File: src/rtl/rvfi_check_seq_pkg.sv
// Shared types and helpers for the formal check harness sequencer.
package rvfi_check_seq_pkg;

  typedef enum logic [1:0] {
    S_RST,
    S_RUN,
    S_DONE
  } seq_state_e;

  localparam int CNT_W_DEFAULT = 8;

  // Saturating add: result clamps at 2**w-1 instead of wrapping.
  function automatic logic [31:0] sat_add(input logic [31:0] a,
                                          input logic [31:0] b,
                                          input int          w);
    logic [32:0] sum;
    logic [32:0] lim;
    sum = {1'b0, a} + {1'b0, b};
    lim = (33'd1 << w) - 33'd1;
    return (sum > lim) ? lim[31:0] : sum[31:0];
  endfunction

endpackage

File: src/rtl/rvfi_popcount.sv
// Counts the asserted bits of rvfi_valid at CNT_W width (saturating).
module rvfi_popcount
  import rvfi_check_seq_pkg::*;
#(
  parameter int NRET  = 1,
  parameter int CNT_W = CNT_W_DEFAULT
) (
  input  logic [NRET-1:0]  rvfi_valid,
  output logic [CNT_W-1:0] count
);

  // Sum one bit per retire channel.
  always_comb begin
    count = '0;
    for (int i = 0; i < NRET; i++) begin
      count = CNT_W'(sat_add(32'(count), 32'(rvfi_valid[i]), CNT_W));
    end
  end

endmodule

File: src/rtl/rvfi_check_sequencer.sv
// Formal check harness sequencer: DUT reset pulse, cycle/retire counters and
// a one-shot check strobe gated on a minimum retirement count.
// Optional macro RISCV_FORMAL_CHECK_WINDOW_EN widens the check slot to
// CHECK_CYCLE..CHECK_CYCLE+WINDOW and lets check_req pick the cycle.
// Because check is registered, the decision for slot cycle c is taken in the
// cycle before it; rvfi_valid and check_req of that cycle are included.
module rvfi_check_sequencer
  import rvfi_check_seq_pkg::*;
#(
  parameter int NRET         = 1,
  parameter int RESET_CYCLES = 1,
  parameter int CHECK_CYCLE  = 20,
  parameter int MIN_RETIRE   = 1,
  parameter int WINDOW       = 4,
  parameter int CNT_W        = CNT_W_DEFAULT
) (
  input  logic             clock,
  input  logic             reset,
  input  logic [NRET-1:0]  rvfi_valid,
  input  logic             check_req,
  output logic             dut_reset,
  output logic             check,
  output logic             done,
  output logic             starved,
  output logic [CNT_W-1:0] cycle_cnt,
  output logic [CNT_W-1:0] retire_cnt
);

  localparam int RW = $clog2(RESET_CYCLES + 1);
`ifdef RISCV_FORMAL_CHECK_WINDOW_EN
  localparam int LAST_SLOT = CHECK_CYCLE + WINDOW;
`else
  localparam int LAST_SLOT = CHECK_CYCLE;
`endif

  seq_state_e       state_q, state_nx;
  logic [RW-1:0]    rst_cnt_q, rst_cnt_nx;
  logic [CNT_W-1:0] pop, pop_g, cycle_nx, retire_nx;
  logic             check_nx, done_nx, starved_nx, gate_nx, slot_nx, req_ok;

  rvfi_popcount #(.NRET(NRET), .CNT_W(CNT_W)) u_popcount (
    .rvfi_valid (rvfi_valid),
    .count      (pop)
  );

`ifdef RISCV_FORMAL_CHECK_WINDOW_EN
  // Fire on the first requested cycle of the window, or force on the last.
  always_comb begin
    slot_nx = (cycle_nx >= CNT_W'(CHECK_CYCLE)) && (cycle_nx <= CNT_W'(LAST_SLOT));
    req_ok  = check_req || (cycle_nx == CNT_W'(LAST_SLOT));
  end
`else
  logic unused_cfg;
  assign unused_cfg = check_req ^ (WINDOW == 0);

  // Single-cycle slot; check_req has no effect.
  always_comb begin
    slot_nx = (cycle_nx == CNT_W'(CHECK_CYCLE));
    req_ok  = 1'b1;
  end
`endif

  // Next-state, counter and strobe decode.
  always_comb begin
    state_nx   = state_q;
    rst_cnt_nx = rst_cnt_q;
    done_nx    = done;
    starved_nx = starved;
    pop_g      = dut_reset ? '0 : pop;
    cycle_nx   = CNT_W'(sat_add(32'(cycle_cnt), 32'd1, CNT_W));
    retire_nx  = CNT_W'(sat_add(32'(retire_cnt), 32'(pop_g), CNT_W));
    unique case (state_q)
      S_RST: begin
        cycle_nx   = '0;
        retire_nx  = '0;
        rst_cnt_nx = rst_cnt_q + RW'(1);
        if (rst_cnt_q == RW'(RESET_CYCLES - 1)) state_nx = S_RUN;
      end
      S_RUN: begin
        // Slot is over once check has been shown or the last slot cycle passes.
        if (check || (cycle_cnt == CNT_W'(LAST_SLOT))) begin
          state_nx   = S_DONE;
          done_nx    = 1'b1;
          starved_nx = !check;
        end
      end
      default: ;
    endcase
    gate_nx  = (MIN_RETIRE == 0) || (32'(retire_nx) >= 32'(MIN_RETIRE));
    check_nx = (state_nx == S_RUN) && slot_nx && gate_nx && req_ok;
  end

  // State and output registers.
  always_ff @(posedge clock) begin
    if (reset) begin
      state_q    <= S_RST;
      rst_cnt_q  <= '0;
      dut_reset  <= 1'b1;
      check      <= 1'b0;
      done       <= 1'b0;
      starved    <= 1'b0;
      cycle_cnt  <= '0;
      retire_cnt <= '0;
    end else begin
      state_q    <= state_nx;
      rst_cnt_q  <= rst_cnt_nx;
      dut_reset  <= (state_nx == S_RST);
      check      <= check_nx;
      done       <= done_nx;
      starved    <= starved_nx;
      cycle_cnt  <= cycle_nx;
      retire_cnt <= retire_nx;
    end
  end

endmodule
File: config.mk
export PLATFORM = asap7
export DESIGN_NAME = rvfi_check_sequencer
export DESIGN_NICKNAME = d
export VERILOG_FILES = /design/src/rtl/rvfi_check_seq_pkg.sv /design/src/rtl/rvfi_popcount.sv /design/src/rtl/rvfi_check_sequencer.sv
export SDC_FILE = /design/constraint.sdc
export NUM_CORES = 1
export LEC_CHECK = 0
export ABC_AREA = 1
export BUFFER_PORTS_ARGS = -buffer_cell BUFx2_ASAP7_75t_R
export CORE_MARGIN = 2
export CORE_UTILIZATION = 35
export CORNER = BC
export CTS_CLUSTER_SIZE = 12
export DETAILED_ROUTE_END_ITERATION = 8
export GPL_TIMING_DRIVEN = 0
export MAX_ROUTING_LAYER = M5
export PLACE_DENSITY = 0.64
export SLEW_MARGIN = 20
export SYNTH_ARGS = -nofsm -noshare
export SYNTH_HDL_FRONTEND = slang
export SYNTH_SLANG_ARGS = --single-unit
File: constraint.sdc
# times in ps, capacitances in fF
create_clock -name clock -period 509 [get_ports clock]
set_input_delay 50.9 -clock clock [delete_from_list [all_inputs] [get_ports clock]]
set_output_delay 50.9 -clock clock [all_outputs]
set_load 2 [all_outputs]
# Word-level counts from Yosys, hierarchy flattened
# Index checks and enable logic that the tools add are counted.
# word_totals
output_inout_bits	20
register_bits	23
# op_classes
n_mux	9
n_addsub	3
eq_ne	4
n_reduce_logical	7
n_lt_le_gt_ge	4
# ops
op	count
$mux W8	6
$gt A9 B8 Y1 const B	2
$eq A8 B5 Y1 const B	2
$add A8 B1 Y9 const B	1
$add A8 B8 Y9	1
$ge A8 B1 Y1 const B	1
$gt A1 B8 Y1 const B	1
$eq A2 B1 Y1 const B	2
$logic_not A2 Y1	2
$mux W2	2
$pmux W2 S2	1
$logic_and A1 B1 Y1	2
$reduce_and A2 Y1	1
$add A1 B1 Y1 const B	1
$logic_not A1 Y1	1
$logic_or A1 B1 Y1	1

# Logic depth before layout (Yosys ltp)
# Gate-level depths: netlist (run 1).
# depth
ltp_word	9
depth_mapped	8
ltp_nobuf	8

# Cells and area by module
# A second synthesis (run 1) with hierarchy kept.
# hier_totals
cells_unflattened	204
area_unflattened_um2	23.401
# modules_own_cells
mod	cells_each	n_inst	area_per_inst_um2
rvfi_check_sequencer	195	1	22.774
rvfi_popcount	9	1	0.627

# Worst setup path after synthesis (run 1)
# No wires, ideal clock.
# synth_timing
kind	input port to flip-flop
from	input rvfi_valid
to	register check
arrival_ps	154.7
setup_time_ps	15.1
setup_slack_ps	339.1
required_ps	493.9
stages	7
cell_sequence	NAND2x2 NOR2x2 NAND2x1 XOR2x2 NAND3x1 NOR2x1 AOI21x1
# synth_via
elab_chain_len	9
# synth_lines
element	line_no	source
start: declaration	rvfi_check_sequencer.sv:19	input logic [NRET-1:0] rvfi_valid,
$gt A1 B8 Y1	rvfi_check_seq_pkg.sv:20	return (sum > lim) ? lim[31:0] : sum[31:0];
$mux W8 (*)	rvfi_check_seq_pkg.sv:20	
$mux W8 (*)	rvfi_check_sequencer.sv:69	pop_g = dut_reset ? '0 : pop;
$add A8 B8 Y9 (*)	rvfi_check_seq_pkg.sv:18	sum = {1'b0, a} + {1'b0, b};
$gt A9 B8 Y1	rvfi_check_seq_pkg.sv:20	
$mux W8 (*)	rvfi_check_seq_pkg.sv:20	
$mux W8 (*)	rvfi_check_sequencer.sv:72	unique case (state_q)
$ge A8 B1 Y1 (*)	rvfi_check_sequencer.sv:89	gate_nx = (MIN_RETIRE == 0) || (32'(retire_nx) >= 32'(MIN_RETIRE));
$logic_and A1 B1 Y1 (*)	rvfi_check_sequencer.sv:90	check_nx = (state_nx == S_RUN) && slot_nx && gate_nx && req_ok;
end signal: assignment	rvfi_check_sequencer.sv:108	check <= check_nx;
end: declaration	rvfi_check_sequencer.sv:22	output logic check,
# Every way passes the cells marked *; elsewhere a longest branch is shown, timed or not.
# A chain may end at the register's enable or synchronous reset.

# Worst setup path after layout (run 1)
# layout_timing
from	register cycle_cnt[7]
to	output cycle_cnt[7]
# layout_rtl
element	line_no	source
start: declaration	rvfi_check_sequencer.sv:25	output logic [CNT_W-1:0] cycle_cnt,
start signal: assignment	rvfi_check_sequencer.sv:111	cycle_cnt <= cycle_nx;
# No word-level cell between the ends.

==> flow_summary.toml, run 1 <==
[cts]
clkSlewWorstSetupHoldPaths_ps = 27
cts_post_setup_buffers_inserted = 0
cts_num_sinks = 23
cts_tree = "built"
cts_htree_levels = 1
numCtsBuffers = 3
cts_root_buf = "BUFx2"
ctsResizeCount = 0
cts_hold_buffers = 0
insertion_delay_ps = 35
clk_path_buf_depth = 2

[timing]
fmax_ghz = 5.73
report.final.slew_viol_count = 0
rsz0062_at_grt = "false"
final.setup_skew_ps = 2.72
final.setup.tns_ps = 0
timing.slew.headroom_pct = 82.5
tightestPinTransition_ps = 55.9
period_needed_ps = 175
setup_viol_count_final = 0
hold_violations = 0
min_period_over_period_pct = 34.3

[setup_path]
arrival_time_of_data_at_the_critical_path_endpoint_ps = 124
critical_path.max_fanout = 5
r2r_end = "check"
worstSetupStartpoint = "cycle_cnt[7]"
criticalPathCategory = "reg -> out"
worst_r2r_startpoint = "dut_reset"
worst_r2r_path_depth = 7
reg2reg_setup_slack_ps = 338
timing.critical_path.to_type = "output pin"
critPathRequiredTime_ps = 458
critical_path.startpoint_type = "flip-flop"

[yosys]
synth.cells.most_frequent = "29 x INVx1, 23 x DFFHQNx1, 14 x NOR2x1, 13 x AOI21x1, 11 x NAND2x1"
synth_cells = 141
post_synthesis_sequential_element_count = 23
seq_area_frac_synth_pct = 37.6
yosys.cell_count.top_type = "INVx1"
synth_warnings = 1
synth_area_leaders = "DFFHQNx1 38%, AOI21x1 8.5%, XOR2x2 7.2%, INVx1 7.1%, NOR2x1 6.9%"
number_of_distinct_library_cells_after_synthesis = 24
yosysTopAreaCellShare_pct = 37.6
synth_ff_type = "DFFHQNx1"
synthesis.nets = 145
synth_area_leader_cell = "DFFHQNx1"
avgSynthCellArea_um2 = 0.126
asyncSetResetFlopFracSynth_pct = 0
post_synth_instance_area_um2 = 17.8

[detailed_routing]
drt.antenna.violating_nets = 0
vias = 1062
drt_first_pass_iters = 2
routed_wl_um = 271
post_drt_via_cell_ratio = 4.92
violation_count_after_the_first_detailed_route_iteration = 7
wire_per_inst_um = 1.25
drcViolationCount = 0

[flow_run]
max-cap-violations = 0

[pwr]
net_switching_power_of_the_design_mw = 0.0399
power_per_cell_area_nw_per_um2 = 6410
cellLeakagePower_nw = 12.9
switching_power_as_a_share_of_total_power_pct = 29.5
report.power.total_mw = 0.135
power.share.combinational_pct = 19.8
share_clk_of_total_power_pct = 22.4
internal-power_mw = 0.0954
seq_power_share_pct = 57.8
vdd_ir_drop_max_mv = 1.45

[cells_and_area]
share_of_cells_above_drive_strength_1_pct = 35.5
post_layout_utilization_of_the_core_pct = 44.2
ff_latch_area_um2 = 6.71
finalNonFillerCells = 216
final_nets = 171
nFillCells = 264
area_growth_syn_to_layout_pct = 18.4
num_antenna_cells = 0
multi_input_comb_area_um2 = 9.36

[grt]
grt_pass1_vias = 1065
largest_net_degree_at_the_start_of_global_routing = 13
grt_pass1_wl_um = 462
overflow = 0
grt.total_usage_pct = 3.73

[placed_design]
place.detailed.hpwl_um = 236
routabilityCongestion = 0.558
port_buffers = 21
placed_cells_incl_taps = 212

[worst_hold_path]
hold_depth = 2
timing.hold.worst_endpoint = "state_q[1]"
min_path_type = "in -> reg"
worstHoldStart = "reset"

[outcome]
status = "complete, no violations"

[die]
die_y_um = 11.1
placement_rows = 25
core_region_area_um2 = 47.7
design.die.area_um2 = 124
boundaryPins = 24
die-width_um = 11.1
initial_core_util_pct = 37.3
-- registers in the layout, summed over array words and instances (netlist names) --
| signal | count |
|---|---|
| starved | 1 |
| dut_reset | 1 |
| cycle_cnt | 8 |
| check | 1 |
| done | 1 |
| rst_cnt_q | 1 |
| state_q | 2 |
| retire_cnt | 8 |
-- through the flow --
step	hold slack [ps]	worst slack, ps	instance area [um^2]
after global routing	25.7	329	21.1
after CTS	26.2	333	21.1
after floorplan	35.1	339	17.8
after global placement	36.0	318	20.8
after detailed placement	36.3	319	20.8
final	27.2	334	21.1
-- power by group through the flow --
| stage | Clock [mW] | Combinational, mW | Sequential [mW] |
|---|---|---|---|
| after CTS | 0.0311 | 0.0273 | 0.0783 |
| final | 0.0304 | 0.0268 | 0.0782 |
| after global placement | 0 | 0.0270 | 0.0809 |
| after detailed placement | 0 | 0.0271 | 0.0810 |
| after global routing | 0.0334 | 0.0286 | 0.0786 |
| after floorplan | 0 | 0.0230 | 0.0807 |
-- metal layers --
metal	wire length, um	vias to the layer above	GRT usage [%]	share of wire [%]
M4	26	12	1.69	9.6
M1	-	477	-	-
M6	0	0	-	0
M7	0	-	-	0
M3	129	36	5.78	48
M2	107	537	5.63	39
M5	7	0	0.833	2.6
-- cells by family after synthesis --
kind of cell | Yosys count | synth area share [%]
compound gates | 28 | 17.7
flops | 23 | 37.6
buf+inv | 35 | 9.82
simple gates | 47 | 27.7
xor+xnor | 8 | 7.20
-- how the worst max path moves through the flow --
stage | endpoint | slack, ps | depth (start not counted)
final | cycle_cnt[7] | 334 | 2
after global routing | cycle_cnt[7] | 329 | 2
after CTS | cycle_cnt[7] | 333 | 2
after detailed placement | check | 319 | 8
after global placement | check | 318 | 8
after floorplan | check | 339 | 7
-- layout make-up --
class	instances	area share, %
plain buffers	4	1.73
clock buffers	4	1.38
inverters	31	6.57
multi-input cells	83	44.4
flip-flops and latches	23	31.8
well taps	50	6.91
repair buffers	21	7.26
-- critical path, stage by stage, from the launching register on --
cell      delay (ps)
DFFHQNx1          46
INVx1             21
BUFx2             21
-- cell usage in the layout, fill, tap and decap left out, types with 2 or more instances in the layout --
master	count
NOR2x1	14
OAI21x1	5
AND2x2	7
AOI21x1	13
XOR2x2	8
AND3x1	2
INVx2	2
DFFHQNx1	23
NAND3x1	4
BUFx2	28
OA21x2	6
NOR2x2	2
INVx1	29
AO21x1	2
NAND2x1	11
NAND2x2	2
Power figures use the tool's default switching activity.
==> inputs of run 2 (changes only) <==
--- a/config.mk
+++ b/config.mk
@@ -5,7 +5,7 @@
 export SDC_FILE = /design/constraint.sdc
 export NUM_CORES = 1
 export LEC_CHECK = 0
-export ABC_AREA = 1
+export ABC_AREA = 0
 export BUFFER_PORTS_ARGS = -buffer_cell BUFx2_ASAP7_75t_R
 export CORE_MARGIN = 2
 export CORE_UTILIZATION = 35
@@ -14,7 +14,7 @@
 export DETAILED_ROUTE_END_ITERATION = 8
 export GPL_TIMING_DRIVEN = 0
 export MAX_ROUTING_LAYER = M5
-export PLACE_DENSITY = 0.64
+export PLACE_DENSITY = 0.66
 export SLEW_MARGIN = 20
 export SYNTH_ARGS = -nofsm -noshare
 export SYNTH_HDL_FRONTEND = slang
==> constraint.sdc (replaced) <==
# times in ps, capacitances in fF
create_clock -name clock -period 140 [get_ports clock]
set_input_delay 14 -clock clock [delete_from_list [all_inputs] [get_ports clock]]
set_output_delay 14 -clock clock [all_outputs]
set_load 2 [all_outputs]
==> run 2 against run 1 <==
Effect of this change: the flow now finishes with violations (negative setup slack); critical path depth rose by 2; register-to-register slack got worse by 350 ps; synthesized cell count fell by 11%; worst hold slack got worse by 14 ps; clock-buffer cell count stayed put; via count increased by 16%; largest power group unchanged.
==> flow_summary.toml, run 2 <==
[outcome]
status = "finished, violations left"
violations = "negative setup slack"

[pwr]
seq_power_share_pct = 60.4
power_per_cell_area_nw_per_um2 = 19800
vdd_ir_drop_max_mv = 3.58
report.power.total_mw = 0.430
power.share.combinational_pct = 13.5
cellLeakagePower_nw = 15.9
share_clk_of_total_power_pct = 26.2
internal-power_mw = 0.324
net_switching_power_of_the_design_mw = 0.106
switching_power_as_a_share_of_total_power_pct = 24.7

[yosys]
post_synthesis_sequential_element_count = 23
synth_ff_type = "DFFHQNx1"
asyncSetResetFlopFracSynth_pct = 0
synth_warnings = 1
seq_area_frac_synth_pct = 41.8
yosysTopAreaCellShare_pct = 41.8
post_synth_instance_area_um2 = 16.1
synth_area_leaders = "DFFHQNx1 42%, XNOR2x2 8.0%, OA21x2 7.0%, INVx1 6.5%, AND2x2 3.8%"
synthesis.nets = 129
avgSynthCellArea_um2 = 0.128
synth_area_leader_cell = "DFFHQNx1"
number_of_distinct_library_cells_after_synthesis = 22
yosys.cell_count.top_type = "INVx1"
synth_cells = 125
synth.cells.most_frequent = "24 x INVx1, 23 x DFFHQNx1, 11 x OA21x2, 8 x XNOR2x2"

[cts]
clk_path_buf_depth = 2
cts_num_sinks = 23
numCtsBuffers = 3
cts_htree_levels = 1
cts_tree = "built"
insertion_delay_ps = 36
clkSlewWorstSetupHoldPaths_ps = 29
cts_root_buf = "BUFx2"

[cells_and_area]
stdcell_area_um2 = 21.7
final_nets = 173
most_common_library_cell_in_the_layout_ignoring_fill_and_taps = "BUFx2"
most-common-layout-cells = "25 x BUFx2, 18 x INVx1, 16 x BUFx3, 16 x DFFHQNx1, 11 x OA21x2"
ff_latch_area_um2 = 6.81
share_of_cells_above_drive_strength_1_pct = 54.8
num_antenna_cells = 0
area_growth_syn_to_layout_pct = 35.2
nFillCells = 220
multi_input_comb_area_um2 = 8.41
top_regs = "cycle_cnt: 8 flops, retire_cnt: 8 flops, state_q: 2 flops"

[placed_design]
place.detailed.hpwl_um = 245
port_buffers = 22
placement.setup.worst_slack_ps = -26.0
routabilityCongestion = 0.595
post_dp_cell_area_um2 = 19.3

[timing]
hold_violations = 0
report.final.slew_viol_count = 0
final.setup_skew_ps = 3.35
period_needed_ps = 154
layout_setup_ws_ps = -14.0
timing.slew.headroom_pct = 88.9
fin_worst_hold_slack_ps = 13.3
fmax_ghz = 6.49
setup_viol_count_final = 17
tightestPinTransition_ps = 35.6
min_period_over_period_pct = 110
rsz0062_at_grt = "true"

[detailed_routing]
violation_count_after_the_first_detailed_route_iteration = 13
dr_wl_m3_um = 165
wire_per_inst_um = 1.57
wl_m4_um = 38
drt_first_pass_iters = 2
vias = 1229
routed_wl_um = 340
post_drt_via_cell_ratio = 5.69
drcViolationCount = 0
routedLengthm2_um = 128
drt.antenna.violating_nets = 0

[worst_hold_path]
worstHoldStart = "reset"
min_path_type = "in -> reg"

[setup_path]
critical_path.startpoint_type = "flip-flop"
cpMaxStageDelayCell = "DFFHQNx2"
crit_path_max_incr_delay_ps = 49
worstSetupStartpoint = "cycle_cnt[2]"
path_buf_inv = 0
critPathRequiredTime_ps = 168
timing.critical_path.to_type = "flip-flop"
arrival_time_of_data_at_the_critical_path_endpoint_ps = 182
crit_chain = "OR4x1 > OR3x2 > NAND2x1 > AND3x2"
timing.critical_path.max_delay_family = "simple AND/OR/NAND/NOR gates"
criticalPathCategory = "reg -> reg"
worst_r2r_startpoint = "cycle_cnt[2]"
critical_path.max_fanout = 4

[grt]
largest_net_degree_at_the_start_of_global_routing = 13
grt_pass1_vias = 1165
overflow = 0
grt.total_usage_pct = 4.64
grt_pass1_wl_um = 528

[die]
design.die.area_um2 = 116
placement_rows = 24
boundaryPins = 24
initial_core_util_pct = 37.0
die-width_um = 10.8
die_y_um = 10.8
core_region_area_um2 = 43.4

[flow_run]
max-cap-violations = 0
-- run 2: timing repair --
action / 4_1_cts / 5_1_grt
setup buffers: 12 / 3
pin swaps: 11 / 6
hold buffers: 3 / 0
hold endpoints to repair: 3 / 0
gates resized for setup: 16 / 12
setup endpoints to repair: 21 / 30
-- run 2: logic make-up after synthesis --
| logic type | Yosys count | synth area share (%) |
|---|---|---|
| AO/OA/AOI/OAI | 23 | 15.5 |
| XOR/XNOR | 9 | 8.99 |
| flip-flops | 23 | 41.8 |
| AND/OR/NAND/NOR | 43 | 25.3 |
| buffers and inverters | 27 | 8.36 |
-- run 2: final timing paths --
check	end	slack (ps)	cells after the start
max	cycle_cnt[6]	-14	4
max reg2reg	cycle_cnt[6]	-14	4
min	state_q[1]	13	4
min reg2reg	starved	37	1
-- run 2: worst register-to-register path, stage delays in order (launching register included) --
cell and delay (ps):
DFFHQNx2 49, OR4x1 36, OR3x2 32, NAND2x1 10
AND3x2 20
-- run 2: power by group through the flow --
stage | registers (mW) | logic [mW] | clock network, mW
floorplan | 0.269 | 0.0394 | 0
global placement | 0.269 | 0.0479 | 0
detailed placement | 0.270 | 0.0482 | 0
CTS | 0.260 | 0.0582 | 0.115
global route | 0.260 | 0.0605 | 0.122
finish | 0.260 | 0.0580 | 0.113
-- run 2: final cells by class --
class | count | share of cell area (%)
multi-input cells | 75 | 38.8
flip-flops and latches | 23 | 31.4
repair buffers | 40 | 15.9
well taps | 48 | 6.45
inverters | 24 | 5.37
clock buffers | 4 | 1.34
plain buffers | 2 | 0.806
-- run 2: metrics by stage --
stage | cells | TNS, ps | util [%]
3_5_place_dp | 195 | -295 | 44.4
6_report | 216 | -72.1 | 50.0
3_3_place_gp | 195 | -256 | 44.4
2_1_floorplan | 125 | -132 | -
4_1_cts | 214 | -120 | 49.1
5_1_grt | 216 | -151 | 50.0
-- run 2: layer usage --
metal,vias to the layer above,part of all wire [%],global-route usage (%)
M6,0,0,-
M4,13,11,2.14
M2,650,38,7.35
M3,64,49,6.95
M7,-,0,-
M1,502,-,-
M5,0,2.1,0.916
==> inputs of run 3 (changes only) <==
--- a/config.mk
+++ b/config.mk
@@ -5,7 +5,7 @@
 export SDC_FILE = /design/constraint.sdc
 export NUM_CORES = 1
 export LEC_CHECK = 0
-export ABC_AREA = 0
+export ABC_AREA = 1
 export BUFFER_PORTS_ARGS = -buffer_cell BUFx2_ASAP7_75t_R
 export CORE_MARGIN = 2
 export CORE_UTILIZATION = 35
==> run 3 against run 2 <==
Effect of this change: the run still ends with negative setup slack unresolved; worst setup slack lost 6.8 ps; combinational power up 98%; total power up 41%; critical endpoint is now check; sequential power rose by 9.2%; first-iteration DRC count fell by 69%; core utilization fell by 0.23 points; largest cell class unchanged; critical path depth up 3; global-route usage shrank 0.61 points; die area rose by 6.8%; clock power grew 82%.
==> flow_summary.toml, run 3 (synthesis results as in run 1) <==
[placed_design]
place.detailed.hpwl_um = 240
post_dp_cell_area_um2 = 21.0
port_buffers = 21
placement.setup.worst_slack_ps = -31.0
placed_cells_incl_taps = 212
routabilityCongestion = 0.549

[cells_and_area]
num_antenna_cells = 0
top_regs = "cycle_cnt: 8 flops, retire_cnt: 8 flops, state_q: 2 flops"
most_common_library_cell_in_the_layout_ignoring_fill_and_taps = "BUFx2"
nFillCells = 258
post_layout_utilization_of_the_core_pct = 49.8
final_nets = 190
stdcell_area_um2 = 23.8
finalNonFillerCells = 235
most-common-layout-cells = "23 x BUFx2, 22 x INVx1, 21 x BUFx3"
area_growth_syn_to_layout_pct = 33.5
share_of_cells_above_drive_strength_1_pct = 49.7

[die]
die_y_um = 11.1
core_region_area_um2 = 47.7
initial_core_util_pct = 37.3
design.die.area_um2 = 124
placement_rows = 25
die-width_um = 11.1
boundaryPins = 24

[timing]
final.setup_skew_ps = 3.40
fmax_ghz = 6.22
min_period_over_period_pct = 115
period_needed_ps = 161
rsz0062_at_grt = "true"
final.setup.tns_ps = -186
layout_setup_ws_ps = -20.8
tightestPinTransition_ps = 36.9
setup_viol_count_final = 18
fin_worst_hold_slack_ps = 9.43
report.final.slew_viol_count = 0
hold_violations = 0
timing.slew.headroom_pct = 88.5

[grt]
grt.total_usage_pct = 4.03
grt_pass1_wl_um = 499
overflow = 0
grt_pass1_vias = 1152
largest_net_degree_at_the_start_of_global_routing = 15

[cts]
cts_tree = "built"
clk_path_buf_depth = 2
cts_num_sinks = 23
clkSlewWorstSetupHoldPaths_ps = 30
insertion_delay_ps = 37
cts_root_buf = "BUFx2"
cts_htree_levels = 1
numCtsBuffers = 3

[setup_path]
worstSetupStartpoint = "dut_reset"
worstSetupEndpoint = "check"
cpMaxStageDelayCell = "DFFHQNx1"
timing.critical_path.to_type = "flip-flop"
worst_r2r_startpoint = "dut_reset"
critical_path.startpoint_type = "flip-flop"
reg2reg_setup_slack_ps = -21
worst_r2r_path_depth = 7
timing.critical_path.mode_cell = "NAND2x2"
crit_path_max_incr_delay_ps = 48
crit_chain = "NAND2x2 > NOR2x2 > NAND2x2 > XOR2x2 > NAND3x1 > NOR2x1 > AOI21x1"
critPathRequiredTime_ps = 168
critical_path.max_fanout = 4
criticalPathCategory = "reg -> reg"
arrival_time_of_data_at_the_critical_path_endpoint_ps = 189
r2r_end = "check"

[pwr]
seq_power_share_pct = 47.0
internal-power_mw = 0.445
cellLeakagePower_nw = 16.6
share_clk_of_total_power_pct = 34.1
net_switching_power_of_the_design_mw = 0.160
switching_power_as_a_share_of_total_power_pct = 26.5
power_per_cell_area_nw_per_um2 = 25500
vdd_ir_drop_max_mv = 7.59
power.share.combinational_pct = 19.0
report.power.total_mw = 0.606

[detailed_routing]
vias = 1165
wl_m4_um = 29
drt_first_pass_iters = 2
dr_wl_m3_um = 152
drcViolationCount = 0
violation_count_after_the_first_detailed_route_iteration = 4
drt.antenna.violating_nets = 0
routed_wl_um = 305
routedLengthm2_um = 117
topmost_layer_with_routed_signal_wires = "M5"
wire_per_inst_um = 1.30
post_drt_via_cell_ratio = 4.96

[worst_hold_path]
worstHoldStart = "reset"
min_path_type = "in -> reg"

[flow_run]
max-cap-violations = 0

[outcome]
violations = "negative setup slack"
status = "finished, violations left"
-- run 3: how the worst min path moves through the flow --
| stage | end | depth (start not counted) |
|---|---|---|
| floorplan | done | 2 |
| global placement | done | 2 |
| detailed placement | done | 2 |
| CTS | state_q[0] | 5 |
| global route | starved | 4 |
| finish | state_q[0] | 5 |
-- run 3: critical path, delay by kind of cell (launching register included) --
kind	cells	cell delay, ps
compound gates	1	8
xor+xnor	1	23
flops	1	48
simple gates	5	73
-- run 3: final cells by class --
type | count | area (um^2) | share of cell area, %
Multi-Input combinational cell | 83 | 9.70 | 40.8
Tap cell | 50 | 1.46 | 6.13
Sequential cell | 23 | 6.75 | 28.4
Timing Repair Buffer | 41 | 3.50 | 14.7
Clock buffer | 4 | 0.656 | 2.76
Buffer | 3 | 0.233 | 0.981
Inverter | 31 | 1.49 | 6.25
-- run 3: power by group through the flow --
stage          logic, mW  clock network (mW)  registers (mW)
2_1_floorplan     0.0843                   0           0.294
3_3_place_gp      0.0990                   0           0.295
3_5_place_dp      0.0994                   0           0.295
4_1_cts            0.109               0.208           0.285
5_1_grt            0.121               0.217           0.285
6_report           0.115               0.206           0.284
-- run 3: metal layers --
metal	GRT usage, %	vias up
M2	5.97	598
M4	1.85	12
M7	-	-
M5	0.700	0
M1	-	513
M6	-	0
M3	6.48	42
-- run 3: what timing repair did --
item / CTS / global route
endpoints found under the setup margin: 16 / 24
pin swaps: 18 / 12
gates resized for setup: 5 / 11
hold buffers: 2 / 0
endpoints found under the hold margin: 2 / 0
setup buffers: 13 / 5
